==> src/rtl/uart_tx_arbiter.sv <==
// Round-robin arbiter sharing one UART transmitter: grant/load one cycle after Req in IDLE.
// Holds the latched byte until TxDone or watchdog expiry; requesters wait (level Req) while busy.
module uart_tx_arbiter #(
    parameter int NumReq        = 4,
    parameter int IdWidth       = 2,
    parameter int TimeoutCycles = 25000,
    parameter int TimeoutWidth  = 16
) (
    input  logic                  Clock,
    input  logic                  Reset,
    input  logic [NumReq-1:0]     Req,
    input  logic [8*NumReq-1:0]   ReqData,
    output logic [NumReq-1:0]     Grant,
    output logic                  TxDataLoad,
    output logic [7:0]            TxDataIn,
    input  logic                  TxDone,
    output logic                  Busy,
    output logic [IdWidth-1:0]    ActiveId,
    output logic                  Timeout
);

    typedef enum logic [1:0] {
        ST_IDLE = 2'd0,
        ST_LOAD = 2'd1,
        ST_WAIT = 2'd2
    } state_t;

    state_t                  state_q, state_d;
    logic [NumReq-1:0]       grant_q, grant_d;
    logic                    load_q, load_d;
    logic [7:0]              tx_data_q, tx_data_d;
    logic                    busy_q, busy_d;
    logic [IdWidth-1:0]      active_id_q, active_id_d;
    logic                    timeout_q, timeout_d;
    logic [IdWidth-1:0]      ptr_q, ptr_d;
    logic [TimeoutWidth-1:0] wdog_q, wdog_d;

    logic                    sel_vld;
    logic [IdWidth-1:0]      sel;
    logic [IdWidth-1:0]      idx;

    // Scan from the highest offset down so the nearest set bit at or above ptr_q wins.
    always_comb begin
        sel_vld = 1'b0;
        sel     = ptr_q;
        idx     = ptr_q;
        for (int i = NumReq - 1; i >= 0; i--) begin
            idx = ptr_q + IdWidth'(i);
            if (Req[idx]) begin
                sel_vld = 1'b1;
                sel     = idx;
            end
        end
    end

    always_comb begin
        state_d     = state_q;
        grant_d     = '0;
        load_d      = 1'b0;
        tx_data_d   = tx_data_q;
        busy_d      = busy_q;
        active_id_d = active_id_q;
        timeout_d   = 1'b0;
        ptr_d       = ptr_q;
        wdog_d      = wdog_q;
        case (state_q)
            ST_IDLE: begin
                if (sel_vld) begin
                    grant_d[sel] = 1'b1;
                    load_d       = 1'b1;
                    tx_data_d    = ReqData[{sel, 3'b000} +: 8];
                    active_id_d  = sel;
                    busy_d       = 1'b1;
                    state_d      = ST_LOAD;
                end
            end
            ST_LOAD: begin
                wdog_d  = '0;
                ptr_d   = active_id_q + IdWidth'(1);
                state_d = ST_WAIT;
            end
            ST_WAIT: begin
                wdog_d = wdog_q + TimeoutWidth'(1);
                // TxDone takes precedence over a coincident terminal count.
                if (TxDone) begin
                    busy_d  = 1'b0;
                    state_d = ST_IDLE;
                end else if (wdog_q == TimeoutWidth'(TimeoutCycles - 1)) begin
                    timeout_d = 1'b1;
                    busy_d    = 1'b0;
                    state_d   = ST_IDLE;
                end
            end
            default: begin
                busy_d  = 1'b0;
                state_d = ST_IDLE;
            end
        endcase
    end

    always_ff @(posedge Clock) begin
        if (Reset) begin
            state_q     <= ST_IDLE;
            grant_q     <= '0;
            load_q      <= 1'b0;
            tx_data_q   <= 8'h00;
            busy_q      <= 1'b0;
            active_id_q <= '0;
            timeout_q   <= 1'b0;
            ptr_q       <= '0;
            wdog_q      <= '0;
        end else begin
            state_q     <= state_d;
            grant_q     <= grant_d;
            load_q      <= load_d;
            tx_data_q   <= tx_data_d;
            busy_q      <= busy_d;
            active_id_q <= active_id_d;
            timeout_q   <= timeout_d;
            ptr_q       <= ptr_d;
            wdog_q      <= wdog_d;
        end
    end

    assign Grant      = grant_q;
    assign TxDataLoad = load_q;
    assign TxDataIn   = tx_data_q;
    assign Busy       = busy_q;
    assign ActiveId   = active_id_q;
    assign Timeout    = timeout_q;

endmodule

==> config.mk <==
export PLATFORM = asap7
export DESIGN_NAME = uart_tx_arbiter
export DESIGN_NICKNAME = d
export VERILOG_FILES = /design/src/rtl/uart_tx_arbiter.sv
export SDC_FILE = /design/constraint.sdc
export NUM_CORES = 1
export LEC_CHECK = 0
export BUFFER_PORTS_ARGS = -buffer_cell BUFx2_ASAP7_75t_R
export CORE_AREA = 2 2 9.6 9.8
export CORNER = WC
export DETAILED_ROUTE_END_ITERATION = 10
export DIE_AREA = 0 0 11.6 11.8
export PLACE_DENSITY = 0.91
export SLEW_MARGIN = 25
export SYNTH_ARGS = -nofsm -noshare
export SYNTH_HDL_FRONTEND = slang
export SYNTH_SLANG_ARGS = --single-unit
==> constraint.sdc <==
# times in ps, capacitances in fF
create_clock -name Clock -period 1085 [get_ports Clock]
set_input_delay 217 -clock Clock [delete_from_list [all_inputs] [get_ports Clock]]
set_output_delay 217 -clock Clock [all_outputs]
set_load 5 [all_outputs]
# == Word-level counts from Yosys, hierarchy flattened ==
# Index checks and enable logic that the tools add are counted.
# totals
ff_bits,37
word_cells,68
out_inout_bits,17
# op_classes
addsub,5
n_reduce_logical,9
shifts,1
eq_ne,5
bitwise,4
magnitude_cmp,6
muxes,29
# ops
op,n
16-bit one-hot mux with 2 select lines,1
32-bit by 6-bit indexed part select with 8-bit output,1
16-bit by 1-bit adder with 16-bit output (second input constant),1
16-bit by 15-bit equality test with 1-bit output (second input constant),1
2-bit by 3-bit less-than comparator with 1-bit output (second input constant),5
1-bit two-way mux,14
2-bit two-way mux,7
1-bit binary-select mux with 2-bit select,4
2-bit one-hot mux with 3 select lines,1
3-bit OR reduction,2
2-bit by 1-bit adder with 2-bit output (second input constant),2
2-bit adder (second input constant),2
1-bit NOT,4
2-bit AND reduction,2
3-bit != test (second input constant),1
1-bit one-hot mux with 3 select lines,1
3-bit AND reduction,1
1-bit demux with 2-bit select,1
2-bit by 1-bit equality test with 1-bit output (second input constant),1
2-bit equality test (second input constant),1
2-bit by 1-bit >= comparator with 1-bit output (second input constant),1
2-bit zero test,1
2-bit != test (second input constant),1
2-bit nonzero test,1
other kinds (2),2

# == Depth between registers and ports, before layout ==
# Gate-level depths: netlist (run 1).
# logic_depth
word_depth,11
ltp_mapped,8
mapped_depth_nobuf,6

# == Worst setup path before layout (run 1) ==
# No wires, ideal clock.
# synth_timing
path_type,input to register
start,input Req[2]
end,register tx_data_q[0] (netlist: TxDataIn[0])
required_time_ps,1056.8
slack_ps,527.5
t_arrival_ps,529.3
path_stages,8
setup_time_ps,28.2
path_buffers,2
path_cell_list,BUFx2 NOR3x1 OR3x1 OA21x2 BUFx2 NOR2x1 AO221x1 OA21x2
# synth_between
elab_chain_cells,7
elab_cells_between_ends,18
cone_classes,shift: 1; mux: 16; reduce/logical: 1
# synth_rtl
item,line,source
"start, declared",11,"input logic [NumReq-1:0] Req,"
1-bit binary-select mux with 2-bit select,49,if (Req[idx]) begin
1-bit two-way mux (not written as such),49,
2-bit two-way mux / 1-bit two-way mux (equally long branches) (4 in series),49,
32-bit by 6-bit indexed part select with 8-bit output / 2-bit AND reduction (equally long branches),-,
"end signal, assigned",116,tx_data_q <= tx_data_d;
"end, declared",31,"logic [7:0] tx_data_q, tx_data_d;"
# Several ways; a longest one is shown, not always the timed one. The select of a mux whose other input is x is not followed.
# A chain may end at the register's enable or synchronous reset.

# == Worst setup path in the final report (run 1) ==
# layout_timing
start,input Req[2]
end,register tx_data_q[2] (netlist: TxDataIn[2])
# The elaborated chain is that of the path after synthesis.

==> results by group, run 1 <==
Status
  • Status: finished clean

Synthesis
  • Flops & latches, synth: 37
  • Biggest area consumer among synthesized cells: DFFHQNx1
  • Mapped Nets: 287
  • Post-synth cell types: 30
  • Leading cell types by total area after synthesis: DFFHQNx1 36%, OA21x2 8.4%, OA211x2 6.6%
  • Mapped Area: slightly above 30 um^2
  • Yosys top cell area share: 35.7%
  • Post-synthesis sequential area ratio: 35.7%
  • Cells after synthesis: 248
  • Post-Syn Area per Cell: 0.122 um^2
  • Synthesis warning total: 1

Finish
  • Design area: about 36 um^2
  • Share of cells above drive strength 1: 44.1%
  • Nets: about 340
  • # diodes: 0
  • Commonest non-fill, non-tap cells in the layout: 63 x BUFx2, 42 x INVx1, 37 x DFFHQNx1
  • Commonest non-fill, non-tap cell in the layout: BUFx2
  • Area Growth Syn to Fin: 17.6%

STA
  • Setup TNS Final: 0 ps
  • Min Tclk post-route: 571 ps
  • Tcrit/Tclk final: 52.6%
  • Setup violations, final: 0
  • Relative slew slack: between 30% and 40%
  • Max Slew Vio Count: 0
  • Worst-Margin Slew: ~220 ps
  • RSZ-0062 raised after global routing: false
  • Hold Violations, Final: 0
  • Fin Clk Skew: 7.72 ps
  • Maximum clock rate: 1750 MHz

Placement
  • Port buffer count: 55
  • Routability-driven placement congestion ratio: 0.566
  • Area after DPL: 34.9 um^2
  • Post-DP HPWL: 511 um

Setup path
  • Worst path cell trace: BUFx2 -> OR2x2 -> OA211x2 -> AOI211x1 -> NOR2x1 -> AO221x1 -> OA21x2
  • Startpoint types: input pin
  • Crit path depth: 7
  • Critical path buffers and inverters: 1
  • CP max-delay cell: AOI211x1
  • Reg2Reg Depth: 6
  • R2r setup slk: 527 ps
  • Worst setup EP type: register
  • Worst Path Arrival: roughly 640 ps
  • Critical path's largest stage delay: about 110 ps
  • Top delay family on crit path: compound AO/OA/AOI/OAI gates
  • FF-to-FF End: wdog_q[14]$_SDFFE_PP0P_
  • Critical path type: input pin to register
  • CP required: around 1200 ps
  • Critical Path Fanout Max: 14
  • RR Startpoint: state_q[0]$_SDFFE_PP0P_

Worst hold path
  • HP Class: register to register
  • Min-Delay Path Depth: 2
  • Hold endpoint: Busy$_SDFFE_PP0P_
  • Hold_sp: Busy$_SDFFE_PP0P_

Floorplanning
  • Die height: between 10 and 15 um
  • Die X: 11.6 um
  • Rows: 28
  • Core area: approximately 57 um^2
  • Initial cell density of the core: 53.2%
  • Die area: 137 um^2
  • Ports: 56

Clocking
  • Post-cts gate resize count: 0
  • CTS clk-pin slew, worst paths: about 47 ps
  • Max Buffers Root-to-Sink: 2
  • TritonCTS clock tree: built
  • Postcts setup bufs: 0
  • Clock Latency Late Sink: 78 ps
  • Num CTS Buffers: 5
  • Hold buffers post-CTS: 0
  • CTS sink cnt: 37
  • H-tree Lvls: 2
  • CTS Root Cell: BUFx2

GRT
  • GRT Overall Usage: about 5.3%
  • First-pass GRT wire length: around 960 um
  • Gr ovfl total: 0
  • Largest net degree at the start of global routing: 15
  • Vias in the first global route: around 2200

Drt
  • DRC errors left: 0
  • WL/cell: 1.74 um
  • DRT Pass-1 Iters: 4
  • Initial DRC Count: 61
  • Post-DRT Antenna Nets: 0
  • Vias: between 2000 and 2500
  • DR vias/cell: 6.76
  • WL final: 617 um

Pwr
  • Leak: approximately 0.42 uW
  • Worst VDD drop: 0.000629 V
  • Power per standard cell area: ~2200 nW/um^2

Run
  • Max Cap Viol: 0
cell families after synthesis:
group / after synthesis / share of synthesized area, %
simple gates: 82 / 25.7
flops: 37 / 35.7
xor+xnor: 2 / 1.06
buf+inv: 57 / 10.2
compound gates: 70 / 27.4
Yosys cell counts:
| cell | count |
|---|---|
| NAND2x1 | 9 |
| XOR2x2 | 1 |
| OA211x2 | 17 |
| AOI221x1 | 1 |
| BUFx6f | 2 |
| AO32x1 | 1 |
| NOR3x1 | 3 |
| OR3x2 | 1 |
| OR2x2 | 9 |
| OR5x1 | 2 |
| NAND3x1 | 1 |
| OR4x1 | 4 |
| BUFx2 | 13 |
| OR3x1 | 10 |
| AO221x1 | 9 |
| AND2x2 | 11 |
| AND4x1 | 3 |
| XNOR2x2 | 1 |
| NOR2x2 | 1 |
| INVx1 | 42 |
| OA21x2 | 25 |
| AND5x1 | 2 |
| AND3x1 | 15 |
| DFFHQNx1 | 37 |
| AOI211x1 | 4 |
| AO22x1 | 2 |
| NOR2x1 | 11 |
| OAI21x1 | 1 |
| AOI21x1 | 5 |
| AO21x1 | 5 |
layout make-up:
type	count	area (um^2)
tap	56	1.63
fill	292	21.2
inverter	42	1.84
sequential	37	10.8
timing repair buffer	58	4.33
clock buffer	8	0.583
multi-input combinational	154	16.3
how the worst max path moves through the flow:
stage          startpoint                        to
6_report           Req[2]  TxDataIn[2]$_SDFFE_PP0P_
5_1_grt            Req[2]  TxDataIn[0]$_SDFFE_PP0P_
4_1_cts            Req[2]  TxDataIn[2]$_SDFFE_PP0P_
3_5_place_dp       Req[2]  TxDataIn[2]$_SDFFE_PP0P_
3_3_place_gp       Req[2]  TxDataIn[2]$_SDFFE_PP0P_
2_1_floorplan      Req[2]  TxDataIn[0]$_SDFFE_PP0P_
worst min-delay path, cell delays in order, from the launching register on:
cell,delay (ps)
DFFHQNx1,81
OR4x1,27
NAND2x1,11
metal layers:
metal | up-vias | wire, um | global-route usage (%) | share of wire, %
M7 | - | 0 | 0 | 0
M3 | 158 | 273 | 10.4 | 44
M5 | 2 | 83 | 4.17 | 13
M4 | 59 | 48 | 1.24 | 7.8
M6 | 0 | 0 | 0 | 0
M2 | 1225 | 210 | 10.2 | 34
M1 | 957 | - | - | -
stage by stage:
| step | utilization [%] | hold slack (ps) | instances | total power (uW) | worst slack [ps] |
|---|---|---|---|---|---|
| after floorplan | - | 89.3 | 248 | 60.6 | 528 |
| after global placement | 61.0 | 91.8 | 344 | 65.4 | 447 |
| after detailed placement | 61.6 | 93.1 | 347 | 65.8 | 437 |
| after CTS | 62.6 | 92.7 | 355 | 79.9 | 521 |
| after global routing | 62.6 | 97.3 | 355 | 82.2 | 508 |
| final | 62.6 | 91.6 | 355 | 79.7 | 514 |
flip-flops by register name (all words and copies together) (netlist names), 2 cells and up:
| signal | flops |
|---|---|
| state_q | 2 |
| wdog_q | 16 |
| ActiveId | 2 |
| Grant | 4 |
| TxDataIn | 8 |
| ptr_q | 2 |
where the power goes:
group | total [uW] | internal, uW | switching, uW
clock network | 15.3 | 5.76 | 9.54
registers | 38.1 | 35.9 | 2.06
logic | 26.3 | 12.2 | 13.8
total | 79.7 | 53.9 | 25.4
Note: power is estimated with default switching activity, not from simulation.
==> run 2, diff against run 1 <==
--- a/config.mk
+++ b/config.mk
@@ -5,12 +5,13 @@
 export SDC_FILE = /design/constraint.sdc
 export NUM_CORES = 1
 export LEC_CHECK = 0
+export ABC_AREA = 1
 export BUFFER_PORTS_ARGS = -buffer_cell BUFx2_ASAP7_75t_R
-export CORE_AREA = 2 2 9.6 9.8
+export CORE_AREA = 2 2 10.4 10.6
 export CORNER = WC
 export DETAILED_ROUTE_END_ITERATION = 10
-export DIE_AREA = 0 0 11.6 11.8
-export PLACE_DENSITY = 0.91
+export DIE_AREA = 0 0 12.4 12.6
+export PLACE_DENSITY = 0.9
 export SLEW_MARGIN = 25
 export SYNTH_ARGS = -nofsm -noshare
 export SYNTH_HDL_FRONTEND = slang
==> constraint.sdc (replaced) <==
# times in ps, capacitances in fF
create_clock -name Clock -period 585 [get_ports Clock]
set_input_delay 117 -clock Clock [delete_from_list [all_inputs] [get_ports Clock]]
set_output_delay 117 -clock Clock [all_outputs]
set_load 5 [all_outputs]
==> results by group, run 2 <==
Drt
  • M3 wire length: 373 um (+37%)
  • DR vias/cell: 6.51 (-3.7%)
  • M2 wire length: 268 um (+28%)
  • WL final: 776 um (+26%)
  • WL/cell: 1.79 um (+2.9%)
  • Post-DRT Antenna Nets: 0 (unchanged)
  • Vias: 2826 (+18%)
  • Initial DRC Count: 35 (-43%)
  • DRT Pass-1 Iters: 4 (unchanged)
  • DRC errors left: 0 (unchanged)
  • WL M4: 117 um (+140%)

Pwr
  • Power per standard cell area: 4670 nW/um^2 (+110%)
  • Worst VDD drop: 0.00133 V (+110%)
  • Design Power: 199 uW (+150%)
  • Leak: 0.471 uW (+13%)

Worst hold path
  • Hold_sp: ReqData[9]
  • HP Class: input pin to register
  • Min-Delay Path Depth: 3 (+1)
  • Hold endpoint: TxDataIn[1]$_SDFFE_PP0P_

STA
  • Setup TNS Final: 0 ps (unchanged)
  • Setup violations, final: 0 (unchanged)
  • Min Tclk post-route: around 540 ps
  • Relative slew slack: 35.6% (+5.3 points)
  • Hold Violations, Final: 0 (unchanged)
  • RSZ-0062 raised after global routing: false
  • Tcrit/Tclk final: 92.3%
  • Max Slew Vio Count: 0 (unchanged)
  • Worst-Margin Slew: 206 ps (-17.0 ps)
  • Fin Clk Skew: 8.18 ps (+0.462 ps)
  • Maximum clock rate: 1850 MHz

Synthesis
  • Synthesis warning total: 1 (unchanged)
  • Post-Syn Area per Cell: 0.116 um^2 (-4.7%)
  • Yosys top cell area share: 28.8% (-6.9 points)
  • Commonest cells in the netlist: 53 x INVx1, 38 x OAI21x1, 37 x DFFHQNx1
  • Largest family of logic cells by synthesized area: compound AO/OA/AOI/OAI gates
  • Async S/R FF share, synth: 0% (unchanged)
  • Count leader, synth: INVx1
  • Adder-Cell Fraction of Synth Area: 0% (unchanged)
  • Post-synthesis sequential area ratio: 28.8% (-6.9 points)
  • Top_reg_cell synth: DFFHQNx1
  • Post-synthesis compound-gate area fraction: 34.3% (+6.9 points)
  • Flops & latches, synth: 37 (unchanged)
  • Simple-Gate Fraction of Synth Area: 23.5% (-2.2 points)
  • Post-synth cell types: 33 (+10%)
  • Biggest area consumer among synthesized cells: DFFHQNx1
  • Xor-xnor portion of the synthesized cell area: 1.36% (+0.30 points)
  • Cells after synthesis: 323 (+30%)
  • Leading cell types by total area after synthesis: DFFHQNx1 29%, OAI21x1 12%, AOI21x1 11%
  • Mapped Area: 37.5 um^2 (+24%)
  • Mapped Nets: 362 (+26%)

Finish
  • Share of cells above drive strength 1: 28.8% (-15 points)
  • # diodes: 0 (unchanged)
  • Area Growth Syn to Fin: 13.7%
  • Fillers: 350 (+20%)
  • FF+latch area: 10.8 um^2 (unchanged)
  • Max reg flops: 16 (unchanged)
  • Nets: 410 (+22%)
  • Commonest non-fill, non-tap cells in the layout: 63 x BUFx2, 53 x INVx1, 38 x OAI21x1
  • Footprint of the multi-input gates: 22.2 um^2 (+36%)
  • Commonest non-fill, non-tap cell in the layout: BUFx2
  • Largest Register: wdog_q

GRT
  • Largest net degree at the start of global routing: 21 (+6)
  • Gr ovfl total: 0 (unchanged)
  • Vias in the first global route: 2744 (+25%)
  • GRT Overall Usage: 6.29% (+0.99 points)
  • First-pass GRT wire length: 1.31 mm (+37%)

Setup path
  • Top delay family on crit path: compound AO/OA/AOI/OAI gates
  • Worst path cell trace: BUFx3 -> XOR2x1 -> OAI21x1 -> NAND2x1 -> AOI21x1 -> NOR3x2 -> BUFx3 -> OAI21x1 -> AOI21x1 -> NOR2x1 -> AOI21x1
  • Startpoint types: register
  • CP required: 645 ps (-514 ps)
  • R2r setup slk: 45 ps (-482 ps)
  • Crit path top cell by count: AOI21x1
  • FF-to-FF End: TxDataIn[2]$_SDFFE_PP0P_
  • Critical Path Fanout Max: 14 (unchanged)
  • RR Startpoint: ptr_q[0]$_SDFFE_PP0P_
  • Critical path buffers and inverters: 2 (+1)
  • Reg2Reg Depth: 11 (+5)
  • Critical path's largest stage delay: 103 ps (-4 ps)
  • CP max-delay cell: DFFHQNx1
  • Worst setup EP type: register
  • Critical path type: register to register
  • Worst Path Arrival: 600 ps (-45 ps)

Floorplanning
  • Initial cell density of the core: 53.9% (+0.64 points)
  • Die area: 156 um^2 (+14%)
  • Die height: 12.6 um (+6.8%)
  • Ports: 56 (unchanged)
  • Die X: 12.4 um (+6.9%)
  • Core area: 69.6 um^2 (+23%)
  • Rows: 31 (+11%)

Clocking
  • TritonCTS clock tree: built
  • Max Buffers Root-to-Sink: 2 (unchanged)
  • Postcts setup bufs: 0 (unchanged)
  • CTS clk-pin slew, worst paths: 59 ps (+12 ps)
  • CTS Root Cell: BUFx2
  • Num CTS Buffers: 5 (unchanged)
  • H-tree Lvls: 2 (unchanged)
  • Clock Latency Late Sink: 80 ps (+2 ps)
  • Hold buffers post-CTS: 0 (unchanged)
  • CTS sink cnt: 37 (unchanged)
  • Post-cts gate resize count: 0 (unchanged)

Placement
  • Post-DP HPWL: 620 um (+21%)
  • Port buffer count: 55 (unchanged)
  • Routability-driven placement congestion ratio: 0.567 (+0.21%)

Status
  • Status: finished clean

Run
  • Max Cap Viol: 0 (unchanged)
## run 2: changes by cell type after synthesis, moves of 9 or more
cell     delta
AO21x1     +14
AO221x1     -9
AOI21x1    +30
INVx1      +11
NOR2x1     +15
OA211x2     -9
OA21x2     -17
OAI21x1    +37
## run 2: logic make-up after synthesis
kind of cell,after synthesis
compound gates,114
xor+xnor,3
buf+inv,78
flops,37
simple gates,91
## run 2: layout make-up
class | count | share of cell area (%)
multi-input combinational | 208 | 52.0
sequential | 37 | 25.3
timing repair buffer | 62 | 10.7
inverter | 57 | 6.05
tap | 62 | 4.24
clock buffer | 6 | 1.33
clock inverter | 2 | 0.342
## run 2: tightest hold or removal path: cells and delay by family
kind	cells	cell delay, ps
compound gates	2	32
buf+inv	1	24
## run 2: how the worst max path moves through the flow
stage,start,to,slack [ps],cells past startpoint
6_report,ptr_q[0]$_SDFFE_PP0P_,TxDataIn[2]$_SDFFE_PP0P_,45,11
5_1_grt,ptr_q[0]$_SDFFE_PP0P_,TxDataIn[7]$_SDFFE_PP0P_,25,11
4_1_cts,ptr_q[0]$_SDFFE_PP0P_,TxDataIn[2]$_SDFFE_PP0P_,50,11
3_5_place_dp,ptr_q[0]$_SDFFE_PP0P_,TxDataIn[2]$_SDFFE_PP0P_,62,11
3_3_place_gp,ptr_q[0]$_SDFFE_PP0P_,TxDataIn[1]$_SDFFE_PP0P_,71,10
2_1_floorplan,ptr_q[0]$_SDFFE_PP0P_,TxDataIn[4]$_SDFFE_PP0P_,91,11
## run 2: per-layer routing
metal | global-route usage [%] | share of wire [%]
M2 | 12.5 | 35
M5 | 0.996 | 1.9
M7 | 0 | 0
M3 | 12.2 | 48
M4 | 5.13 | 15
M6 | 0 | 0
## run 2: where the power goes
group / total, uW / leakage [uW] / internal [uW] / switching [uW]
clock network: 34.2 / 0.0111 / 13.7 / 20.5
registers: 71.5 / 0.0985 / 67.6 / 3.82
logic: 93.5 / 0.362 / 33.2 / 59.9
total: 199 / 0.471 / 114 / 84.2
## run 2: through the flow
step           hold slack [ps]  util (%)  std cells  area, um^2  setup slack (ps)
3_5_place_dp              95.4      60.2        426        41.9              61.8
3_3_place_gp              93.4      60.2        426        41.9              70.7
4_1_cts                   61.1      61.3        434        42.6              49.9
5_1_grt                   55.2      61.3        434        42.6              24.6
2_1_floorplan             94.9         -        323        37.5              90.9
6_report                  61.6      61.3        434        42.6              44.9
